File: config.mk
export PLATFORM = ihp-sg13g2
export DESIGN_NAME = bin_to_bcd_converter
export DESIGN_NICKNAME = d
export VERILOG_FILES = /design/src/rtl/bcd_pkg.sv /design/src/rtl/bcd_digit_adj.sv /design/src/rtl/bin_to_bcd_converter.sv
export SDC_FILE = /design/constraint.sdc
export NUM_CORES = 1
export LEC_CHECK = 0
export ABC_AREA = 1
export BUFFER_PORTS_ARGS = -buffer_cell sg13g2_buf_2
export CAP_MARGIN = 5
export CORE_UTILIZATION = 30
export DETAILED_ROUTE_END_ITERATION = 12
export GPL_ROUTABILITY_DRIVEN = 0
export GPL_TIMING_DRIVEN = 0
export SETUP_SLACK_MARGIN = 0.15
export SYNTH_ARGS = -nofsm -noshare
export SYNTH_HDL_FRONTEND = slang
export SYNTH_HIERARCHICAL = 1
export SYNTH_SLANG_ARGS = --single-unit
File: constraint.sdc
create_clock -name clk -period 2.3 [get_ports clk]
set_clock_uncertainty 0.15 [all_clocks]
set_input_delay 0.575 -clock clk [delete_from_list [all_inputs] [get_ports clk]]
set_output_delay 0.575 -clock clk [all_outputs]
set_load 0.05 [all_outputs]
File: src/rtl/bcd_pkg.sv
// Shared definitions for the binary-to-BCD converter: FSM encoding, BCD constants
// and the power-of-ten helper used to size the representable range.
package bcd_pkg;

  typedef enum logic {
    ST_IDLE  = 1'b0,
    ST_SHIFT = 1'b1
  } state_t;

  localparam logic [3:0] BCD_NINE = 4'h9;

  function automatic int unsigned pow10(input int unsigned n);
    int unsigned r;
    r = 1;
    for (int unsigned i = 0; i < n; i++) begin
      r = r * 10;
    end
    return r;
  endfunction

endpackage

File: src/rtl/bcd_digit_adj.sv
// Double-dabble digit correction: a digit of 5 or more gets +3 before the next shift,
// so that the shift carries it correctly into the next decimal position.
module bcd_digit_adj (
  input  logic [3:0] digit,
  output logic [3:0] adj
);

  assign adj = (digit >= 4'd5) ? digit + 4'd3 : digit;

endmodule

File: src/rtl/bin_to_bcd_converter.sv
// Sequential shift-add-3 binary-to-BCD converter with start/busy/done handshake.
// Operands above the decimal range saturate to all nines and raise overflow.
module bin_to_bcd_converter
  import bcd_pkg::*;
#(
  parameter int BIN_W  = 14,
  parameter int DIGITS = 4
) (
  input  logic                  clk,
  input  logic                  rst_n,
  input  logic                  start,
  input  logic [BIN_W-1:0]      bin_in,
  output logic                  busy,
  output logic                  done,
  output logic [4*DIGITS-1:0]   bcd_out,
  output logic                  overflow
);

  localparam int unsigned MAX_VAL = pow10(DIGITS) - 1;
  localparam int          SCR_W   = 4 * DIGITS + BIN_W;
  localparam int          CNT_W   = $clog2(BIN_W + 1);

  state_t             state;
  state_t             state_nx;
  logic [SCR_W-1:0]   scratch;
  logic [SCR_W-1:0]   scratch_adj;
  logic [SCR_W-1:0]   scratch_nx;
  logic [CNT_W-1:0]   cnt;
  logic               ovf_l;
  logic               ovf_in;
  logic               last;

  // Upper 4*DIGITS bits of the scratch register are the BCD accumulator.
  for (genvar i = 0; i < DIGITS; i++) begin : g_adj
    bcd_digit_adj u_adj (
      .digit (scratch[BIN_W + 4*i +: 4]),
      .adj   (scratch_adj[BIN_W + 4*i +: 4])
    );
  end

  assign scratch_adj[BIN_W-1:0] = scratch[BIN_W-1:0];
  assign scratch_nx             = {scratch_adj[SCR_W-2:0], 1'b0};
  assign last                   = (cnt == CNT_W'(1));
  assign ovf_in                 = (32'(bin_in) > MAX_VAL);
  assign busy                   = (state == ST_SHIFT);

  always_comb begin
    state_nx = state;
    case (state)
      ST_IDLE:  if (start) state_nx = ST_SHIFT;
      ST_SHIFT: if (last)  state_nx = ST_IDLE;
      default:  state_nx = ST_IDLE;
    endcase
  end

  always_ff @(posedge clk or negedge rst_n) begin
    if (!rst_n) state <= ST_IDLE;
    else        state <= state_nx;
  end

  always_ff @(posedge clk or negedge rst_n) begin
    if (!rst_n) begin
      scratch  <= '0;
      cnt      <= '0;
      ovf_l    <= 1'b0;
      done     <= 1'b0;
      bcd_out  <= '0;
      overflow <= 1'b0;
    end else begin
      done <= 1'b0;
      if (state == ST_IDLE) begin
        if (start) begin
          scratch <= {{(4*DIGITS){1'b0}}, bin_in};
          cnt     <= CNT_W'(BIN_W);
          ovf_l   <= ovf_in;
        end
      end else begin
        scratch <= scratch_nx;
        cnt     <= cnt - CNT_W'(1);
        if (last) begin
          done     <= 1'b1;
          overflow <= ovf_l;
          bcd_out  <= ovf_l ? {DIGITS{BCD_NINE}} : scratch_nx[SCR_W-1:BIN_W];
        end
      end
    end
  end

endmodule

# Word-level counts from Yosys, hierarchy flattened
# Index checks and enable logic that the tools add are counted.
[word_totals]
out_inout_bits = 19
input_bits = 17
word_cells = 36
regBits = 54
[classes]
add_sub_neg = 5
order_cmp = 5
n_mux = 14
eq_ne = 1
n_bitwise = 1
reduce_logical = 3
[op_table]
columns = ["cell", "n"]
rows = [
  ["$mux W30", 2],
  ["$mux W4", 5],
  ["$ge A4 B3 Y1 const B", 4],
  ["$mux W16", 1],
  ["$gt A14 B14 Y1 const B", 1],
  ["$add A4 B2 Y4 const B", 3],
  ["$eq A4 B1 Y1 const B", 1],
  ["$mux W1", 4],
  ["$reduce_and A2 Y1", 2],
  ["$sub A4 B1 Y4 const B", 1],
  ["$add A3 B2 Y3 const B", 1],
  ["$mux W3", 1],
  ["$pmux W1 S2", 1],
  ["$reduce_bool A2 Y1", 1],
  ["$not A1 Y1", 1],
]

# Depth between registers and ports, before layout
# Gate-level depths: netlist of run 1.
[logic_depth]
depth_word = 3
mapped_depth = 9
ltp_nobuf = 9

# Modules after synthesis
# Netlist of run 1, hierarchy kept.
[by_module_without_submodules]
columns = ["module", "cells_each", "instances", "area_each_um2", "seq_area_each_um2"]
rows = [
  ["bin_to_bcd_converter", 252, 1, 4200.3, 2645.4],
  ["bcd_digit_adj", 14, 4, 134.3, 0.0],
]

# Worst setup path after synthesis of run 1
# Ideal clock, no wire load.
[synth_path]
path_type = "input to register"
from = "input start"
to = "register scratch[28]"
slack_ps = 1090
t_required_ps = 2020
stages = 4
t_arrival_ps = 930
setup_ps = 130
path_buffers = 1
cell_sequence = "nor2_1 > buf_1 > nand2_1 > o21ai_1"
[synth_between]
elab_chain_len = 1
[synth_lines]
columns = ["item", "line", "text"]
rows = [
  ["start, declared", "bin_to_bcd_converter.sv:11", "input logic start,"],
  ["$reduce_bool A2 Y1 (no line)", "-", ""],
  ["end signal, assigned", "bin_to_bcd_converter.sv:73", "scratch <= {{(4*DIGITS){1'b0}}, bin_in};"],
  ["end signal, assigned", "bin_to_bcd_converter.sv:78", "scratch <= scratch_nx;"],
  ["end, declared", "bin_to_bcd_converter.sv:25", "logic [SCR_W-1:0] scratch;"],
]
# Every way passes these cells.
# A chain may end at the register's enable or synchronous reset.

# Worst setup path after layout of run 1
[layout_path]
from = "register state, in the netlist busy"
to = "register bcd_out[0]"
[layout_between]
elab_chain_len = 1
[layout_lines]
columns = ["item", "line", "text"]
rows = [
  ["start, declared", "bin_to_bcd_converter.sv:23", "state_t state;"],
  ["start signal, assigned", "bin_to_bcd_converter.sv:58", "else state <= state_nx;"],
  ["$reduce_and A2 Y1 (no line)", "-", ""],
  ["end signal, assigned", "bin_to_bcd_converter.sv:83", "bcd_out <= ovf_l ? {DIGITS{BCD_NINE}} : scratch_nx[SCR_W-1:BIN_W];"],
  ["end, declared", "bin_to_bcd_converter.sv:15", "output logic [4*DIGITS-1:0] bcd_out,"],
]
# Every way passes these cells.

==> impl_metrics.ini, run 1 <==
[hold_path]
hp-class = flip-flop to flip-flop
hold_depth = 2

[grt]
grt_max_degree = 9
grt_first_pass_wirelength_um = 13400
antenna_found_initial = 0
grt-ovfl-total = 0
grt_pass1_vias = 2196
grt_util_all_layers = 0.0463

[timing]
fin_crit_ns = 1.69
slew_viol_final = 0
hold_viol = 0
rsz0062_at_grt = false
setup_viol = 0
tightestPinTransition_ns = 0.250
fin_crit_sh = 0.734
slew_headroom = 0.900
fmax_mhz = 592
hold_slack_ns = 0.141
drv_fanout = 0
setup_tns_ns = 0
setup_slack_ns = 0.611

[clock_tree]
clock_latency_ns = 0.24
cts_root_buf = buf_4
cts.clk_slew.worst_paths_ns = 0.05
cts_setup_buffers = 0
cts_tree = done
clock-sinks = 54
cts_buffers = 9
cts-resized-gates = 0
cts_hold_buf = 0
htreeDepth = 3
cts_buffer_depth = 2

[detailed_routing]
wirelength_um = 8510
routedWlPerCell_um = 22.7
drtPass1Iterations = 4
route.detailed.drc = 0
vias = 2087
vias_per_cell = 5.57
ant_nets = 0
drtIter0Drc = 103

[final_layout]
n_antenna_cell = 0
drive_gt1_frac = 0.195
nNetsFinal = 392
areaGrowthSynthToFinish_pct = 13.1
stdcell_count = 375

[placement]
dp_hpwl_um = 6650
place_ws_ns = 0.629
portBuffers = 35
dp.cells = 364

[run_status]
status = finished clean

[synthesis]
syn_inst = 307
syn_area_per_cell_um2 = 15.4
yosysWarnings = 7
syn_nets = 324
synth_area_um2 = 4720

[die]
nWellTaps = 0
die_h_um = 160
fp.dieArea_um2 = 25800
core.rowCount = 32
start_util = 0.313
design.core.area_um2 = 15100
io_pins = 36
dieWidth_um = 160

[worst_setup_path]
cp_data_arrival_time_ns = 1.65
critPathMaxFanout = 8
cp-start-kind = flip-flop
crit_type = flip-flop to flip-flop
cp.required_ns = 2.26
cp-end-kind = flip-flop
reg2reg_depth = 9

[power_and_ir_drop]
cellPowerDensity_nw_per_um2 = 693
p_leak_nw = 630
ir_drop_mv = 8.06

[run]
drv_cap = 0
[sequential cells by signal (all words and copies together), names as in the netlist]
signal and count:
scratch 30, bcd_out 16, cnt 4, busy 1
done 1, overflow 1, ovf_l 1
[worst paths after layout]
check / slack, ns / start / end
setup reg to reg: 0.61 / busy$_DFF_PN0_ / bcd_out[0]$_DFFE_PN0P_
hold reg to reg: 0.14 / bcd_out[13]$_DFFE_PN0P_ / bcd_out[13]$_DFFE_PN0P_
hold / removal: 0.14 / bcd_out[13]$_DFFE_PN0P_ / bcd_out[13]$_DFFE_PN0P_
max in group asynchronous: 1.00 / rst_n / bcd_out[2]$_DFFE_PN0P_
min in group asynchronous: 0.66 / rst_n / scratch[25]$_DFFE_PN0P_
setup / recovery: 0.61 / busy$_DFF_PN0_ / bcd_out[0]$_DFFE_PN0P_
[placed cells by master, fill, tap and decap left out]
cell type  instances
nand2_1          102
dfrbpq_1          54
o21ai_1           38
buf_2             37
buf_1             28
inv_1             27
nor2_1            16
nand3_1           16
nand2_2           13
buf_4             11
nor2b_1            7
xnor2_1            7
a21oi_1            6
inv_4              5
inv_2              5
buf_8              1
nor3_2             1
nand3b_1           1
[through the flow]
step | area (µm²) | total power [mW] | utilization
after floorplan | 4720 | 3.00 | -
after global placement | 5040 | 3.30 | 0.334
after detailed placement | 5200 | 3.38 | 0.344
after CTS | 5340 | 3.73 | 0.354
after global routing | 5340 | 3.93 | 0.354
final | 5340 | 3.70 | 0.354
[report_power, final]
group          switching [mW]  internal [mW]  total, mW
Combinational           0.850          0.483       1.33
Sequential              0.167           1.85       2.02
Clock                   0.199          0.147      0.346
[area by class of cell]
| cell class | instances | area (µm²) |
|---|---|---|
| fill | 993 | 9750 |
| sequential | 54 | 2650 |
| multi-input combinational | 207 | 1740 |
| timing repair buffer | 57 | 477 |
| inverter | 35 | 227 |
| clock buffer | 9 | 131 |
| buffer | 11 | 114 |
| clock inverter | 2 | 10.9 |
[routing by layer]
layer	share of wire	wire length, µm	global-route usage	vias to the layer above
Metal5	0	0	0	-
Metal4	0.011	94	0	0
Metal3	0.47	3980	0.0793	18
Metal2	0.52	4430	0.109	923
Metal1	-	-	-	1146
[worst max-delay path, stage by stage, from the launching register on]
cell	delay, ns
dfrbpq_1	0.21
buf_8	0.08
buf_1	0.17
inv_4	0.05
buf_1	0.17
nor3_2	0.13
nand2_2	0.16
buf_4	0.13
buf_1	0.18
o21ai_1	0.13
Power figures use the tool's default switching activity.
==> run 2, diff against run 1 <==
- clock period: 2.3 -> 1.5 ns (I/O delays scaled with it)
==> run 2 against run 1 <==
  * Design area increased by 4.3%
  * Critical path depth increased by 1
  * Clock power increased by 53%
  * Worst hold slack improved by 0.0026 ns
  * Register-to-register slack got worse by 0.37 ns
  * Worst setup slack got worse by 0.37 ns
  * First-iteration DRC count increased by 7.8%
  * Highest routed layer unchanged
  * Non-clock buffer count increased by 6
  * Global-route usage increased by 0.13 points
  * Final cell count increased by 1.6%
  * Die area unchanged
==> impl_metrics.ini, run 2 (synthesis gave the netlist of run 1 again) <==
[detailed_routing]
ant_nets = 0
vias = 2102
route.detailed.drc = 0
drtIter0Drc = 111
wirelength_um = 8810
routedWlPerCell_um = 23.1
vias_per_cell = 5.52
drtPass1Iterations = 4

[die]
fp.dieArea_um2 = 25800
nWellTaps = 0
die_h_um = 160
design.core.area_um2 = 15100
dieWidth_um = 160
start_util = 0.313
core.rowCount = 32
io_pins = 36

[worst_setup_path]
critPathMaxFanout = 8
cp_num_buf_inv = 7
cpPeakStageDelay_ns = 0.20
cp-end-kind = flip-flop
crit_chain = buf_8, buf_8, inv_4, buf_16, nor3_2, nand2_2, buf_8, buf_8, buf_4, o21ai_1
cp_data_arrival_time_ns = 1.21
critical-path-top-delay-family = buffers and inverters
crit_type = flip-flop to flip-flop
cp.required_ns = 1.45
cp-start-kind = flip-flop
critPathSlowestCell = dfrbpq_2
critPathMostFrequentCell = buf_8

[final_layout]
nNetsFinal = 398
regMostFlops = scratch
mostFrequentLayoutCells = 101 x nand2_1, 53 x dfrbpq_1, 41 x buf_2
drive_gt1_frac = 0.228
largest_reg_flops = 30
areaGrowthSynthToFinish_pct = 18.0
n_antenna_cell = 0
postLayoutCellArea_um2 = 5570
layout_commonest_cell = nand2_1
reg.largest.list = scratch: 30 flops, bcd_out: 16 flops, cnt: 4 flops
fin_util = 0.369

[clock_tree]
clock-sinks = 54
cts_buffer_depth = 2
cts_root_buf = buf_4
cts.clk_slew.worst_paths_ns = 0.05
cts_buffers = 9
cts_tree = done
cts_hold_buf = 0
clock_latency_ns = 0.24
htreeDepth = 3

[timing]
fin_crit_sh = 0.839
rsz0062_at_grt = false
setup_tns_ns = 0
fin_crit_ns = 1.26
fmax_mhz = 795
tightestPinTransition_ns = 0.252
hold_viol = 0
hold_slack_ns = 0.144
setup_viol = 0
drv_fanout = 0
slew_viol_final = 0
slew_headroom = 0.899

[grt]
busiest_layer = Metal2
grt_pass1_vias = 2227
grt_util_all_layers = 0.0476
grt_max_degree = 9
grt-ovfl-total = 0
antenna_found_initial = 0
use_metal4 = 0
grt_use_metal3 = 0.0806
grt_use_metal2 = 0.114
grt_first_pass_wirelength_um = 13700

[placement]
dp_hpwl_um = 6650
dpl-instance-area_um2 = 5200
portBuffers = 35

[run]
drv_cap = 0

[hold_path]
hp-class = flip-flop to flip-flop

[power_and_ir_drop]
p_leak_nw = 618
cellPowerDensity_nw_per_um2 = 1050
ir_drop_mv = 10.9

[run_status]
status = finished clean
-- run 2: cell types whose count changed in the layout (fill, tap and decap cells not counted), sizes merged --
cell / before / now
buf: 77 / 83
-- run 2: cell type report --
cell class | instances | area (µm²)
fillers | 991 | 9520
clock buffers | 9 | 131
clock inverters | 2 | 10.9
flip-flops and latches | 54 | 2650
multi-input cells | 207 | 1740
repair buffers | 63 | 670
plain buffers | 11 | 147
inverters | 35 | 227
-- run 2: worst paths after layout --
check,start,end,slack (ns),cells after the start
setup / recovery,busy$_DFF_PN0_,bcd_out[9]$_DFFE_PN0P_,0.24,10
hold reg to reg,bcd_out[14]$_DFFE_PN0P_,bcd_out[14]$_DFFE_PN0P_,0.14,2
setup reg to reg,busy$_DFF_PN0_,bcd_out[9]$_DFFE_PN0P_,0.24,10
min in group asynchronous,rst_n,scratch[25]$_DFFE_PN0P_,0.46,3
hold / removal,bcd_out[14]$_DFFE_PN0P_,bcd_out[14]$_DFFE_PN0P_,0.14,2
max in group asynchronous,rst_n,bcd_out[2]$_DFFE_PN0P_,0.39,4
-- run 2: where the power goes --
part           internal (mW)  total, mW  switching (mW)
Combinational          0.876       2.22            1.35
Sequential              2.85       3.10           0.256
Clock                  0.225      0.529           0.303
Total                   3.95       5.85            1.91
-- run 2: metal layers --
| layer | vias to the layer above | routed length (µm) |
|---|---|---|
| Metal5 | - | 0 |
| Metal4 | 0 | 117 |
| Metal3 | 23 | 4090 |
| Metal2 | 924 | 4600 |
| Metal1 | 1155 | - |
-- run 2: stage by stage --
step	setup WS, ns	power [mW]	cells
2_1_floorplan	0.322	4.59	307
3_3_place_gp	0.0409	5.06	342
3_5_place_dp	-0.171	5.18	364
4_1_cts	0.144	5.77	379
5_1_grt	0.178	6.21	381
6_report	0.242	5.85	381
-- run 2: worst reg2reg max path, stage by stage, from the launching register on --
cell and delay, ns:
dfrbpq_2 0.20, buf_8 0.07, buf_8 0.07, inv_4 0.04, buf_16 0.08, nor3_2 0.09
nand2_2 0.07, buf_8 0.09, buf_8 0.08, buf_4 0.08, o21ai_1 0.10
-- run 2: repair_timing --
action                     in CTS  in global routing
setup endpoints to repair      41                 32
pin swaps                       3                  5
setup buffers                   4                  2
gates resized for setup        15                 11
==> run 3, diff against run 2 <==
- clock period: 1.5 -> 1.1 ns (I/O delays scaled with it)
==> run 3 against run 2 <==
  * The flow now finishes with violations (setup timing)
  * Flip-flop and latch count is the same
  * Die area unchanged
  * Worst hold slack got worse by 0.076 ns
  * Sequential power increased by 39%
  * Clock power grew 53%
  * Worst setup slack got worse by 0.40 ns
  * Register-to-register slack lost 0.40 ns
  * Clock-buffer cell count up 5
  * Maximum frequency down 0.37%
  * Highest routed layer unchanged
  * Critical path depth did not move
  * Final cell count is 10% higher
==> impl_metrics.ini, run 3 (synthesis gave the netlist of run 1 again) <==
[final_layout]
n_antenna_cell = 0
largest_reg_flops = 30
regMostFlops = scratch
drive_gt1_frac = 0.329
nNetsFinal = 431
layout_commonest_cell = nand2_1
reg.largest.list = scratch: 30 flops, bcd_out: 16 flops, cnt: 4 flops
nFillCells = 907
postLayoutCellArea_um2 = 6700
areaGrowthSynthToFinish_pct = 41.8
regArea_um2 = 2680
multi_input_area_um2 = 1780
mostFrequentLayoutCells = 94 x nand2_1, 39 x buf_8, 38 x o21ai_1

[detailed_routing]
wl_metal2_um = 5290
dr_wl_metal4_um = 64
drtPass1Iterations = 4
drtIter0Drc = 112
vias_per_cell = 5.30
ant_nets = 0
wirelength_um = 9370
vias = 2222
routedWlPerCell_um = 22.4
route.detailed.drc = 0
wl_metal3_um = 4020

[timing]
slew_viol_final = 0
slew_headroom = 0.920
tightestPinTransition_ns = 0.201
hold_slack_ns = 0.0674
drv_fanout = 0
setup_slack_ns = -0.163
setup_viol = 52
setup_tns_ns = -6.58
hold_viol = 0
fin_crit_sh = 1.15
rsz0062_at_grt = true
fin_crit_ns = 1.26
fmax_mhz = 792

[worst_setup_path]
cp.required_ns = 1.05
critical-path-top-delay-family = buffers and inverters
cp-start-kind = flip-flop
cp_num_buf_inv = 7
critPathMaxFanout = 8
crit_chain = buf_8, buf_16, inv_8, buf_16, nor3_2, nand2_2, buf_8, buf_16, buf_16, o21ai_1
cp-end-kind = flip-flop
crit_type = flip-flop to flip-flop
critPathMostFrequentCell = buf_16
cpPeakStageDelay_ns = 0.20
cp_data_arrival_time_ns = 1.22
critPathSlowestCell = dfrbpq_2

[hold_path]
hp-class = primary input to flip-flop

[power_and_ir_drop]
intPower_mw = 6.45
cellPowerDensity_nw_per_um2 = 1390
p_leak_nw = 582
swShare = 0.308
seq_power_share = 0.464
ir_drop_mv = 17.5
switching_power_mw = 2.87
p_clk_frac = 0.087
comb_power_share = 0.449

[clock_tree]
clock-sinks = 54
htreeDepth = 3
cts_tree = done
cts_hold_buf = 0
cts_root_buf = buf_4
cts_buffer_depth = 2
cts_buffers = 9
cts.clk_slew.worst_paths_ns = 0.05
clock_latency_ns = 0.24

[grt]
grt_pass1_vias = 2339
grt-ovfl-total = 0
grt_first_pass_wirelength_um = 14800
grt_util_all_layers = 0.0505
grt_max_degree = 9
antenna_found_initial = 0

[placement]
dp_hpwl_um = 6590
dpl-instance-area_um2 = 5260
portBuffers = 35

[die]
dieWidth_um = 160
core.rowCount = 32
die_h_um = 160
design.core.area_um2 = 15100
fp.dieArea_um2 = 25800
start_util = 0.313
io_pins = 36
nWellTaps = 0

[run]
drv_cap = 0

[run_status]
violations = setup timing
status = complete, but fails checks
-- run 3: worst reg2reg max path, stage delays in order (launching register included) --
cell,delay [ns]
dfrbpq_2,0.20
buf_8,0.07
buf_16,0.07
inv_8,0.02
buf_16,0.06
nor3_2,0.07
nand2_2,0.13
buf_8,0.12
buf_16,0.07
buf_16,0.07
o21ai_1,0.09
-- run 3: final timing paths --
| kind | start | end | slack (ns) | cells past startpoint |
|---|---|---|---|---|
| max | busy$_DFF_PN0_ | bcd_out[7]$_DFFE_PN0P_ | -0.16 | 10 |
| min | bin_in[3] | scratch[3]$_DFFE_PN0P_ | 0.07 | 3 |
| max reg2reg | busy$_DFF_PN0_ | bcd_out[7]$_DFFE_PN0P_ | -0.16 | 10 |
| min reg2reg | scratch[0]$_DFFE_PN0P_ | scratch[0]$_DFFE_PN0P_ | 0.16 | 2 |
| max in group asynchronous | rst_n | scratch[4]$_DFFE_PN0P_ | 0.20 | 5 |
| min in group asynchronous | rst_n | done$_DFF_PN0_ | 0.20 | 2 |
-- run 3: what timing repair did --
action / in CTS / in global routing
resized for setup: 129 / 14
pin swaps: 8 / 6
setup endpoints to repair: 112 / 93
gates cloned: 0 / 0
setup buffers: 33 / 6
-- run 3: cell type report --
class                   instances  area share
plain buffers                  11      0.0352
inverters                      35      0.0358
multi-input cells             207       0.266
clock inverters                 2     0.00163
clock buffers                  14      0.0249
flip-flops and latches         54       0.400
repair buffers                 96       0.237
-- run 3: layer usage --
layer   share of wire  GRT usage  up-vias
Metal2           0.56      0.125      979
Metal3           0.43     0.0821       18
Metal4         0.0068          0        0
Metal5              0          0        -
Metal1              -          -     1225
-- run 3: stage by stage --
| step | power, mW | cells | worst slack [ns] | util |
|---|---|---|---|---|
| 4_1_cts | 9.11 | 413 | -0.186 | 0.432 |
| 3_3_place_gp | 6.96 | 342 | -0.254 | 0.338 |
| 2_1_floorplan | 6.33 | 307 | 0.0200 | - |
| 6_report | 9.32 | 419 | -0.163 | 0.444 |
| 3_5_place_dp | 7.14 | 364 | -0.630 | 0.349 |
| 5_1_grt | 9.85 | 419 | -0.228 | 0.444 |
-- run 3: power by group through the flow --
| stage | sequential [mW] | combinational, mW | clock [mW] |
|---|---|---|---|
| floorplan | 4.66 | 1.67 | 0 |
| global placement | 4.25 | 2.71 | 0 |
| detailed placement | 4.28 | 2.86 | 0 |
| CTS | 4.32 | 3.96 | 0.826 |
| global route | 4.39 | 4.56 | 0.903 |
| finish | 4.32 | 4.18 | 0.809 |
